--- src/rtl/tl_bus_pkg.sv ---
// Shared types and the round-robin pick function for the TL bus arbiter family.
// The pick function is unrolled at elaboration, so num_in must be a constant at each call site.
package tl_bus_pkg;

   localparam int MAX_IN = 32;

   typedef enum logic [1:0] {
      IDLE = 2'd0,
      DATA = 2'd1,
      RESP = 2'd2
   } state_t;

   // One-hot pick of the first requester after last_grant, wrapping modulo num_in.
   function automatic logic [MAX_IN-1:0] rr_pick(input logic [MAX_IN-1:0] req,
                                                input int unsigned       last_grant,
                                                input int unsigned       num_in);
      logic [MAX_IN-1:0] pick;
      logic              found;
      int unsigned       idx;
      pick  = '0;
      found = 1'b0;
      for (int unsigned k = 1; k <= MAX_IN; k++) begin
         idx = (last_grant + k) % num_in;
         if (!found && (k <= num_in) && req[idx[4:0]]) begin
            pick[idx[4:0]] = 1'b1;
            found          = 1'b1;
         end
      end
      return pick;
   endfunction

endpackage

--- src/rtl/tl_rr_picker.sv ---
// Combinational round-robin one-hot selector; zero latency, no flow control of its own.
// Produces an all-zero grant when no request bit is set.
module tl_rr_picker
   import tl_bus_pkg::*;
#(
   parameter int NUM_IN = 2,
   parameter int LG_W   = (NUM_IN > 1) ? $clog2(NUM_IN) : 1
) (
   input  logic [NUM_IN-1:0] req,
   input  logic [LG_W-1:0]   last_grant,
   output logic [NUM_IN-1:0] grant_oh,
   output logic [LG_W-1:0]   grant_idx
);

   always_comb begin
      grant_oh = NUM_IN'(rr_pick(MAX_IN'(req), 32'(last_grant), 32'(NUM_IN)));
   end

   always_comb begin
      grant_idx = '0;
      for (int i = 0; i < NUM_IN; i++) begin
         if (grant_oh[i]) grant_idx = LG_W'(i);
      end
   end

endmodule

--- src/rtl/tl_bus_arbiter.sv ---
// Round-robin grant for the TL bus mux; 1 cycle request->io_choseOH, grant held through burst
// (stalls while io_out_ready low) and response; optional TL_BUS_ARB_STATS_EN adds grant counters.
module tl_bus_arbiter
   import tl_bus_pkg::*;
#(
   parameter int NUM_IN    = 2,
   parameter int WAIT_RESP = 1,
   parameter int CNT_W     = 16
) (
   input  logic                    clock,
   input  logic                    reset,
   input  logic [NUM_IN-1:0]       io_req_valid,
   input  logic [NUM_IN-1:0]       io_req_last,
   input  logic                    io_out_ready,
   input  logic                    io_resp_valid,
   input  logic                    io_resp_last,
   output logic [NUM_IN-1:0]       io_choseOH,
   output logic                    io_busy
`ifdef TL_BUS_ARB_STATS_EN
   ,
   output logic [NUM_IN*CNT_W-1:0] io_grant_cnt
`endif
);

   localparam int LG_W = (NUM_IN > 1) ? $clog2(NUM_IN) : 1;

   state_t            state;
   logic [LG_W-1:0]   last_grant;
   logic [NUM_IN-1:0] pick_oh;
   logic [LG_W-1:0]   pick_idx;
   logic              req_fire_last;

   tl_rr_picker #(
      .NUM_IN (NUM_IN),
      .LG_W   (LG_W)
   ) u_picker (
      .req        (io_req_valid),
      .last_grant (last_grant),
      .grant_oh   (pick_oh),
      .grant_idx  (pick_idx)
   );

   // last_grant doubles as the index of the current owner while not IDLE.
   assign req_fire_last = io_out_ready & io_req_valid[last_grant] & io_req_last[last_grant];

   always_ff @(posedge clock or negedge reset) begin
      if (!reset) begin
         state      <= IDLE;
         io_choseOH <= '0;
         io_busy    <= 1'b0;
         last_grant <= LG_W'(NUM_IN - 1);
      end else begin
         case (state)
            IDLE: begin
               if (|io_req_valid) begin
                  io_choseOH <= pick_oh;
                  last_grant <= pick_idx;
                  io_busy    <= 1'b1;
                  state      <= DATA;
               end
            end
            DATA: begin
               if (req_fire_last) begin
                  if (WAIT_RESP != 0) begin
                     state <= RESP;
                  end else begin
                     state      <= IDLE;
                     io_choseOH <= '0;
                     io_busy    <= 1'b0;
                  end
               end
            end
            RESP: begin
               if (io_resp_valid && io_resp_last) begin
                  state      <= IDLE;
                  io_choseOH <= '0;
                  io_busy    <= 1'b0;
               end
            end
            default: begin
               state      <= IDLE;
               io_choseOH <= '0;
               io_busy    <= 1'b0;
            end
         endcase
      end
   end

`ifdef TL_BUS_ARB_STATS_EN
   logic [CNT_W-1:0] grant_cnt [NUM_IN];

   always_ff @(posedge clock or negedge reset) begin
      if (!reset) begin
         for (int i = 0; i < NUM_IN; i++) grant_cnt[i] <= '0;
      end else if (state == IDLE && |io_req_valid) begin
         for (int i = 0; i < NUM_IN; i++) begin
            if (pick_oh[i] && grant_cnt[i] != {CNT_W{1'b1}}) begin
               grant_cnt[i] <= grant_cnt[i] + CNT_W'(1);
            end
         end
      end
   end

   always_comb begin
      io_grant_cnt = '0;
      for (int i = 0; i < NUM_IN; i++) begin
         io_grant_cnt[i*CNT_W +: CNT_W] = grant_cnt[i];
      end
   end
`endif

endmodule

--- config.mk ---
export PLATFORM = asap7
export DESIGN_NAME = tl_bus_arbiter
export DESIGN_NICKNAME = d
export VERILOG_FILES = /design/src/rtl/tl_bus_pkg.sv /design/src/rtl/tl_rr_picker.sv /design/src/rtl/tl_bus_arbiter.sv
export SDC_FILE = /design/constraint.sdc
export NUM_CORES = 1
export LEC_CHECK = 0
export BUFFER_PORTS_ARGS = -buffer_cell BUFx2_ASAP7_75t_R
export CAP_MARGIN = 15
export CORE_AREA = 1.5 1.5 5.6 5.8
export CORNER = TC
export CTS_CLUSTER_SIZE = 40
export DETAILED_ROUTE_END_ITERATION = 10
export DIE_AREA = 0 0 7.1 7.3
export SYNTH_ARGS = -nofsm -noshare
export SYNTH_HDL_FRONTEND = slang
export SYNTH_SLANG_ARGS = --single-unit
--- constraint.sdc ---
# times in ps, capacitances in fF
create_clock -name clock -period 210 [get_ports clock]
set_input_delay 10.5 -clock clock [delete_from_list [all_inputs] [get_ports clock]]
set_output_delay 10.5 -clock clock [all_outputs]
set_load 2 [all_outputs]
==> results of run 1 <==
registers in the layout, indices dropped and copies added, names as in the netlist:
signal and count:
state 2, io_choseOH 2, last_grant 1, io_busy 1
synthesized netlist by cell type:
library cell,instances,area (sq um)
DFFASRHQNx1,6,2.274
AO21x1,4,0.3499
TIEHIx1,1,0.04374
OAI22x1,1,0.1458
AOI21x1,1,0.1166
INVx2,1,0.05832
OA33x2,1,0.1458
OA211x2,1,0.1166
AO32x1,1,0.1166
AND2x2,2,0.1750
INVx1,8,0.3499
AO32x2,1,0.1312
NAND2x1,5,0.4374
AO33x2,1,0.1458
final cells by class:
type                    instances  share of cell area, %
flip-flops and latches          6                  32.70
multi-input cells              18                  27.04
repair buffers                 14                  14.88
well taps                      30                  12.58
inverters                       9                  5.870
tie cells                       6                  3.774
clock buffers                   3                  3.145
power by group:
group	switching [mW]	internal, mW	leakage (nW)
Sequential	0.00939	0.0527	1.04
Clock	0.0114	0.0145	0.205
Combinational	0.0361	0.0389	2.84
Total	0.0569	0.106	4.09
cell families (layout without fill, tap and decap cells):
| kind of cell | Yosys count | after routing | synth area share, % |
|---|---|---|---|
| simple gates | 7 | 7 | 13.29 |
| other cells | 1 | 6 | 0.9494 |
| buf+inv | 9 | 26 | 8.861 |
| compound gates | 11 | 11 | 27.53 |
| flops | 6 | 6 | 49.37 |
repair_timing:
| item | in CTS | in global routing |
|---|---|---|
| hold buffers | 2 | 0 |
| endpoints found under the hold margin | 6 | 0 |
| gates resized for setup | 0 | 0 |
critical path: stages, from the launching register on:
cell	delay, ps
DFFASRHQNx1	70
OA211x2	51
INVx2	11
AO33x2	30
through the flow:
stage	cell area [sq um]	setup slack, ps	instances
3_5_place_dp	6.590	31.15	81
4_1_cts	6.955	31.74	86
5_1_grt	6.955	27.15	86
3_3_place_gp	6.590	33.87	81
2_1_floorplan	4.826	24.24	39
6_report	6.955	31.64	86
cells in the final DEF (no fill, tap or decap):
master,instances
BUFx2,16
INVx1,8
DFFASRHQNx1,6
TIEHIx1,6
NAND2x1,5
AO21x1,4
AND2x2,2
OA211x2,1
INVx2,1
AO33x2,1
OA33x2,1
OAI22x1,1
AOI21x1,1
AO32x1,1
AO32x2,1
BUFx3,1
metal layers:
layer | wire [um] | up-vias | GRT usage, %
M7 | 0 | - | 0
M6 | 0 | 0 | 0
M5 | 5 | 0 | 2.375
M4 | 10 | 5 | 0.8110
M3 | 39 | 29 | 4.288
M2 | 37 | 183 | 5.567
M1 | - | 153 | -
final timing paths:
path	start	endpoint	slack, ps	cells after the start
worst min-delay path	reset	state[1]$_DFFE_PN0P_	0.6	3
worst min register to register	io_busy$_DFFE_PN0P_	io_busy$_DFFE_PN0P_	70	2
worst max-delay path	state[0]$_DFFE_PN0P_	io_choseOH[0]$_DFFE_PN0P_	32	3
min in group clock	io_resp_last	state[1]$_DFFE_PN0P_	5	3
max in group asynchronous	reset	last_grant$_DFFE_PN1P_	182	3
worst max register to register	state[0]$_DFFE_PN0P_	io_choseOH[0]$_DFFE_PN0P_	32	3
==> metrics, run 1 <==
Sum Neg Setup Slack=0 ps; Area Overhead vs Synth=50.96%; #FFs+latches synth=6; Multi-input gate area=between 1.5 and 2 sq um; Setup crit end kind=flip-flop; RSZ-0062 raised after global routing=no; nets=67; worst min path class=in -> async; Post-CTS Setup Inserts=0; Setup crit start kind=flip-flop; Syn. warnings=1; Post-Syn Area per Cell=0.1355 sq um; final design utilization=a little over two fifths; Final Hold Viols=0; LEAKAGE=4.091 nW; Peak VDD IR=between 4 and 5 mV; sequential fraction of the synthesis area=slightly below 50%; Pre-antenna DRT Iters=2; WP data arrival=197 ps; fill count=approximately 110; # Max-Cap Violations=0; Design Power=roughly 0.16 mW; Req. time, crit path=between 200 and 250 ps; Rel. slew slack=roughly 86%; IO Pins=12; endpoints failing setup=0; Placer Congestion=between 0.4 and 0.5; Cell Pwr Density=between 20,000 and 25,000 nW/um^2; fraction of layout cells with a size suffix above 1=a little over two fifths; Num Clock Sinks=6; via count=370; Critical Path Fanout Max=5; maximum clock path buffer count=2; register area=between 2 and 2.5 sq um; fmax=approximately 5600 MHz; min cycle time layout=178.4 ps; first-pass GRT wire length=approximately 160 um; diode count=0; total CTS buffers=3; Cells after Synth=34; DIE WIDTH=~7.1 um; GRT Overall Usage=between 2 and 3%; Worst-Margin Slew=between 40 and 50 ps; vias in the first global route=just under 400; CTS tree=done; Final period util=a little over four fifths; GR Overflow Total=0; placed wire-length estimate=approximately 80 um; final antenna-violating net count=0; largest net degree at the start of global routing=7; critical path class=reg -> reg; clk slew on worst S/H paths=~12 ps; post-synthesis cell type count=14; clock skew=about 1.5 ps; WL per Instance=roughly 1.1 um; Synth Cell Area=4.607 sq um; DRC viols=0; root buffer cell=BUFx2; worst skew pair latency=~35 ps; Die Footprint=51.83 sq um; # rows=15; Port Buffers=11; Core Area=around 16 sq um; initial DRC count=3; H-tree depth=1; Slew Limit Fails=0; Initial Util=between 20% and 30%; vias per inst=approximately 4.3; die height=between 7 and 8 um; WL final=92 um; status=complete, no violations; hold slack=between 0.5 and 0.6 ps
Power figures use the tool's default switching activity.
==> run 2: changes to the inputs <==
ABC_AREA = 1   (was not set)
CORE_AREA = 1.5 1.5 5.9 6.1   (was 1.5 1.5 5.6 5.8)
DIE_AREA = 0 0 7.4 7.6   (was 0 0 7.1 7.3)
clock period = 190 ps   (was 210 ps; I/O delays follow)
==> metrics, run 2 <==
Placed Cells=102 (+26%); Slew Limit Fails=0 (unchanged); Die Footprint=56.24 sq um (+8.5%); Top delay family on crit path=flip-flops; clock skew=2.106 ps (+0.6408 ps); WL final=97 um (+5.4%); WP buf/inv=3 (+2); fraction of layout cells with a size suffix above 1=40.79% (-2.1 points); Final period util=97.61% (+13 points); first-pass GRT wire length=180 um (+10%); Synth top cells by count=INVx1 (10), NAND2x1 (10), DFFASRHQNx1 (6), OAI21x1 (6), NOR2x1 (5); critical path's slowest cell=DFFASRHQNx1; top cell type's share of synthesized area=36.28% (-13 points); Int Power=0.1487 mW (+40%); Rel. slew slack=87.03% (+0.66 points); worst skew pair latency=35 ps (about the same); vias per inst=4.176 (-2.9%); Setup crit end kind=flip-flop; placed wire-length estimate=88.70 um (+10%); # Max-Cap Violations=0 (unchanged); M4 WL=7 um (-30%); clk slew on worst S/H paths=13 ps (about the same); root buffer cell=BUFx2; Cells after Synth=51 (+50%); worst min path class=in -> reg; NetSw=0.1185 mW (+110%); Synth Cell Area=6.269 sq um (+36%); nets=87 (+30%); GR Overflow Total=0 (unchanged); Async SR Flop Fraction=100.0% (unchanged); Setup crit start kind=flip-flop; Flop pwr share=29.1% (-9.0 points); DIE WIDTH=7.400 um (+4.2%); vias in the first global route=467 (+20%); # rows=16 (+1); CTS tree=done; register area=2.274 sq um (unchanged); Multi-input gate area=3.339 sq um (+78%); Post-CTS Setup Inserts=0 (unchanged); endpoints failing setup=0 (unchanged); LEAKAGE=5.814 nW (+42%); total CTS buffers=3 (unchanged); Worst path most repeated cell=NAND2x2; fmax=5392 MHz (-3.8%); final antenna-violating net count=0 (unchanged); ranking of synthesized cells by area=DFFASRHQNx1 (36%), NAND2x1 (14%), OAI21x1 (11%); Non-Filler Instances=108 (+26%); die height=7.600 um (+4.1%); Syn. warnings=1 (unchanged); most frequent cells in the layout=BUFx2 (17), INVx1 (9), NAND2x1 (9); GRT Overall Usage=2.546% (-0.075 points); Num Clock Sinks=6 (unchanged); Initial Util=33.18% (+5.1 points); Logic pwr share=60.3% (+14 points); H-tree depth=1 (unchanged); Sw Share=44.36% (+9.5 points); critical path class=reg -> reg; Pre-antenna DRT Iters=2 (unchanged); RSZ-0062 raised after global routing=yes; Post-Syn Area per Cell=0.1229 sq um (-9.3%); maximum clock path buffer count=2 (unchanged); worst slack, placed=-2.649 ps (-33.80 ps); DRC viols=0 (unchanged); top_reg_cell synth=DFFASRHQNx1; Worst-Margin Slew=41.51 ps (-2.123 ps); post-synthesis cell type count=15 (+1); critical path, cell by cell=BUFx6f, INVx4, NAND2x2, NAND2x2, INVx1, NOR2x1, NAND2x1, AOI21x1; leading cell type in the layout, fill and taps excluded=BUFx2; Port Buffers=11 (unchanged); largest area contributor in the synthesized netlist=DFFASRHQNx1; largest net degree at the start of global routing=7 (unchanged); hold slack=13.64 ps (+13.04 ps); M3 Wirelength=48 um (+23%); Final Hold Viols=0 (unchanged); initial DRC count=21 (+18); clock power share=10.6% (-5.3 points); status=complete, no violations; WP data arrival=201 ps (+4 ps); slowest stage delay, CP=59 ps (-10 ps); sequential fraction of the synthesis area=36.28% (-13 points); #FFs+latches synth=6 (unchanged); Placer Congestion=0.4568 (-0.11%); largest registers=io_choseOH (2), state (2); IO Pins=12 (unchanged); Post-DP Area=8.486 sq um (+29%); WL per Instance=0.8981 um (-16%); Cell Pwr Density=29,710 nW/um^2 (+27%); fill count=106 (-1.9%); slack of the critical path=4.538 ps (-27.10 ps); Sum Neg Setup Slack=0 ps (unchanged); final design utilization=47.61% (+5.2 points); Peak VDD IR=9.085 mV (+93%); via count=451 (+22%); min cycle time layout=185.5 ps (+7.099 ps); Core Area=18.90 sq um (+15%); fin area=8.996 sq um (+29%); DRT M2 WL=33 um (-11%); Design Power=0.2672 mW (+64%); Area Overhead vs Synth=43.50%; Critical Path Fanout Max=6 (+1); Req. time, crit path=206 ps (-23 ps); diode count=0 (unchanged)
[run 2: changes by cell type in the layout (fill, tap and decap cells not counted), moves of 2 or more]
cell and delta:
OAI21x1 +6, NOR2x1 +5, NAND2x1 +4, NAND2x2 +4
AO21x1 -3, BUFx3 +2
[run 2: power by group through the flow]
stage | combinational, mW | clock, mW | sequential [mW]
final | 0.161 | 0.0283 | 0.0779
after detailed placement | 0.159 | 0 | 0.0789
after CTS | 0.160 | 0.0288 | 0.0783
after floorplan | 0.125 | 0 | 0.0783
after global routing | 0.171 | 0.0306 | 0.0792
after global placement | 0.158 | 0 | 0.0790
[run 2: final cells by class]
type	instances	area share (%)
multi-input combinational	32	37.12
tap	32	10.37
timing repair buffer	18	15.88
inverter	11	5.997
tie	6	2.917
sequential	6	25.28
clock buffer	3	2.431
[run 2: worst min-delay path, stage by stage]
cell	delay (ps)
BUFx2	18
OA21x2	25
OAI21x1	9
[run 2: per-layer routing]
| metal | GRT usage (%) | share of wire [%] | vias to the layer above |
|---|---|---|---|
| M7 | 0 | 0 | - |
| M6 | 0 | 0 | 0 |
| M5 | 1.114 | 7.2 | 0 |
| M4 | 1.709 | 7.2 | 9 |
| M3 | 4.851 | 49 | 21 |
| M2 | 4.860 | 34 | 226 |
| M1 | - | - | 195 |
[run 2: final timing paths]
kind / startpoint / to / slack [ps] / cells after the start
max in group asynchronous: reset / last_grant$_DFFE_PN1P_ / 149 / 4
min: io_req_valid[0] / last_grant$_DFFE_PN1P_ / 14 / 3
min in group asynchronous: reset / io_choseOH[1]$_DFFE_PN0P_ / 14 / 4
max reg2reg: last_grant$_DFFE_PN1P_ / state[1]$_DFFE_PN0P_ / 5 / 8
min reg2reg: io_choseOH[0]$_DFFE_PN0P_ / io_choseOH[0]$_DFFE_PN0P_ / 56 / 1
max: last_grant$_DFFE_PN1P_ / state[1]$_DFFE_PN0P_ / 5 / 8
[run 2: timing repair]
action                     4_1_cts  5_1_grt
hold endpoints to repair         6        0
hold buffers                     3        0
gates resized for setup          0        2
setup endpoints to repair        0        4
[run 2: cell families after synthesis]
| group | after synthesis | synth area share, % |
|---|---|---|
| and+or+nand+nor | 22 | 34.42 |
| buffers and inverters | 12 | 10.70 |
| AOI/OAI and AO/OA | 10 | 17.91 |
| DFF | 6 | 36.28 |
| other | 1 | 0.6977 |
==> run 3: changes to the inputs <==
CAP_MARGIN = 20   (was 15)
SETUP_SLACK_MARGIN = 20.0   (was not set)
SYNTH_HIERARCHICAL = 1   (was not set)
SYNTH_MINIMUM_KEEP_SIZE = 0   (was not set)
==> metrics, run 3 <==
total CTS buffers=3 (unchanged); Final period util=98.14% (+0.53 points); H-tree depth=1 (unchanged); root buffer cell=BUFx2; Cells after Synth=48 (-5.9%); Placed Cells=98 (-3.9%); final antenna-violating net count=0 (unchanged); Async SR Flop Fraction=100.0% (unchanged); WHS Path Cells=4 (+1); # Max-Cap Violations=0 (unchanged); top_reg_cell synth=DFFASRHQNx1; die height=7.600 um (unchanged); IO Pins=12 (unchanged); Req. time, crit path=208 ps (+3 ps); LEAKAGE=6.252 nW (+7.5%); reg2reg end=state[0]$_DFFE_PN0P_; final design utilization=48.07% (+0.46 points); endpoints failing setup=0 (unchanged); DRC viols=0 (unchanged); critical path, cell by cell=NAND2x2, OAI22x1, BUFx3, AOI211x1; min cycle time layout=186.5 ps (+0.9983 ps); ranking of synthesized cells by area=DFFASRHQNx1 (36%), NAND2x2 (9.3%), AOI21x1 (7.5%); Logic pwr share=56.9% (-3.4 points); clk slew on worst S/H paths=12 ps (about the same); maximum clock path buffer count=2 (unchanged); sequential fraction of the synthesis area=36.45% (+0.17 points); CTS tree=done; leading cell type in the layout, fill and taps excluded=BUFx2; post-synthesis cell type count=19 (+4); Synth top cells by count=INVx2 (7), DFFASRHQNx1 (6), INVx1 (5); status=complete, no violations; hold slack=6.667 ps (-6.973 ps); fraction of layout cells with a size suffix above 1=50.67% (+9.9 points); adder-cell share of the synthesized area=0% (unchanged); Design Power=0.2449 mW (-8.4%); Post-DP Area=8.384 sq um (-1.2%); Slew Limit Fails=0 (unchanged); clock skew=1.723 ps (-0.3821 ps); critical path's slowest cell=DFFASRHQNx1; Die Footprint=56.24 sq um (unchanged); first-pass GRT wire length=187 um (+3.9%); Rel. slew slack=80.78% (-6.3 points); Pre-antenna DRT Iters=2 (unchanged); nets=86 (-1.1%); Critical Path Fanout Max=4 (-2); worst skew pair latency=36 ps (about the same); placed wire-length estimate=89.20 um (+0.56%); slowest stage delay, CP=81 ps (+21 ps); worst min path class=in -> reg; Int Power=0.1370 mW (-7.8%); fin area=9.083 sq um (+0.97%); fill count=115 (+8.5%); hold path endpoint=state[0]$_DFFE_PN0P_; Sw Share=44.04% (-0.31 points); Worst-Margin Slew=61.51 ps (+20.01 ps); post-cts sizing count=0 (unchanged); main combinational cell family by area after synthesis=simple AND/OR/NAND/NOR gates; Cell Pwr Density=26,960 nW/um^2 (-9.2%); Sum Neg Setup Slack=0 ps (unchanged); RSZ-0062 raised after global routing=yes; WL final=99 um (+2.1%); clock power share=12.0% (+1.4 points); diode count=0 (unchanged); Initial Util=33.02% (-0.15 points); Setup crit end kind=flip-flop; Flop pwr share=31.0% (+1.9 points); largest net degree at the start of global routing=7 (unchanged); Peak VDD IR=7.219 mV (-21%); top cell type's share of synthesized area=36.45% (+0.17 points); via count=445 (-1.3%); Non-Filler Instances=107 (-0.93%); critical path class=reg -> reg; Synth Cell Area=6.240 sq um (-0.46%); min-delay src=io_out_ready; initial DRC count=5 (-76%); WL per Instance=0.9252 um (+3.0%); Setup crit start kind=flip-flop; DIE WIDTH=7.400 um (unchanged); most numerous cell in the Yosys netlist=INVx2; largest registers=io_choseOH (2), state (2); GRT Overall Usage=2.730% (+0.18 points); Worst R2R Setup Slack=4 ps (about the same); Core Area=18.90 sq um (unchanged); Final Hold Viols=0 (unchanged); Compound-Gate Fraction of Synth Area=19.63% (+1.7 points); largest area contributor in the synthesized netlist=DFFASRHQNx1; Placer Congestion=0.4568 (unchanged); WP data arrival=205 ps (+4 ps); slack of the critical path=3.540 ps (-0.9983 ps); Area Overhead vs Synth=45.57%; worst slack, placed=-7.414 ps (-4.766 ps); vias per inst=4.159 (-0.41%); most frequent cells in the layout=BUFx2 (17), INVx2 (7), DFFASRHQNx1 (6), TIEHIx1 (6), BUFx3 (6); NetSw=0.1079 mW (-9.0%); Syn. warnings=33 (+32); #FFs+latches synth=6 (unchanged); GR Overflow Total=0 (unchanged); fmax=5363 MHz (-0.54%); xor/xnor share of the synthesized area=0% (unchanged); vias in the first global route=449 (-3.9%); post-synthesis simple-gate area fraction=29.44% (-5.0 points); reg-to-reg startpoint=state[0]$_DFFE_PN0P_; Post-Syn Area per Cell=0.1300 sq um (+5.8%); # rows=16 (unchanged); R2R cell count=4 (-4); Num Clock Sinks=6 (unchanged); Port Buffers=11 (unchanged)
## run 3: changes by cell type after synthesis, moves of 2 or more
cell / previous run / this run
NAND3x1: 0 / 2
INVx2: 0 / 7
OAI21x1: 6 / 3
INVx1: 10 / 5
AOI21x1: 2 / 4
NAND2x1: 10 / 3
## run 3: how the worst max path moves through the flow
stage / startpoint / end
finish: state[0]$_DFFE_PN0P_ / state[0]$_DFFE_PN0P_
global route: state[0]$_DFFE_PN0P_ / state[0]$_DFFE_PN0P_
CTS: state[0]$_DFFE_PN0P_ / state[0]$_DFFE_PN0P_
detailed placement: state[0]$_DFFE_PN0P_ / state[1]$_DFFE_PN0P_
global placement: state[1]$_DFFE_PN0P_ / io_choseOH[1]$_DFFE_PN0P_
floorplan: state[1]$_DFFE_PN0P_ / state[1]$_DFFE_PN0P_
## run 3: power groups by stage
stage / clock [mW] / sequential, mW / combinational (mW)
5_1_grt: 0.0323 / 0.0775 / 0.148
6_report: 0.0294 / 0.0760 / 0.139
3_5_place_dp: 0 / 0.0829 / 0.124
2_1_floorplan: 0 / 0.0816 / 0.0916
3_3_place_gp: 0 / 0.0829 / 0.123
4_1_cts: 0.0300 / 0.0762 / 0.140
## run 3: cell type report
| type | instances | area [sq um] | share of cell area, % |
|---|---|---|---|
| multi-input combinational | 26 | 3.062 | 33.71 |
| sequential | 6 | 2.274 | 25.04 |
| timing repair buffer | 20 | 1.545 | 17.01 |
| tap | 32 | 0.9331 | 10.27 |
| inverter | 14 | 0.7873 | 8.668 |
| tie | 6 | 0.2624 | 2.889 |
| clock buffer | 3 | 0.2187 | 2.408 |
## run 3: kinds of logic after synthesis
logic type             count (synthesis)
AO/OA/AOI/OAI                         10
buffers and inverters                 15
flip-flops                             6
AND/OR/NAND/NOR                       16
other                                  1
## run 3: worst max-delay path, delay by kind of cell, from the launching register on
kind	cells	cell delay, ps
AO/OA/AOI/OAI	2	35
flip-flops	1	81
buffers and inverters	1	24
AND/OR/NAND/NOR	1	29
## run 3: layer usage
layer / share of wire, % / up-vias / routed length [um] / global-route usage (%)
M3: 38 / 17 / 38 / 4.300
M6: 0 / 0 / 0 / 0
M7: 0 / - / 0 / 0
M1: - / 191 / - / -
M2: 43 / 230 / 43 / 5.983
M5: 6.1 / 0 / 6 / 1.709
M4: 10 / 7 / 10 / 1.709
## run 3: repair_timing
item | CTS | global route
pin swaps | 5 | 5
setup buffers | 3 | 0
hold buffers | 3 | 0
endpoints found under the setup margin | 6 | 6
hold endpoints to repair | 6 | 0
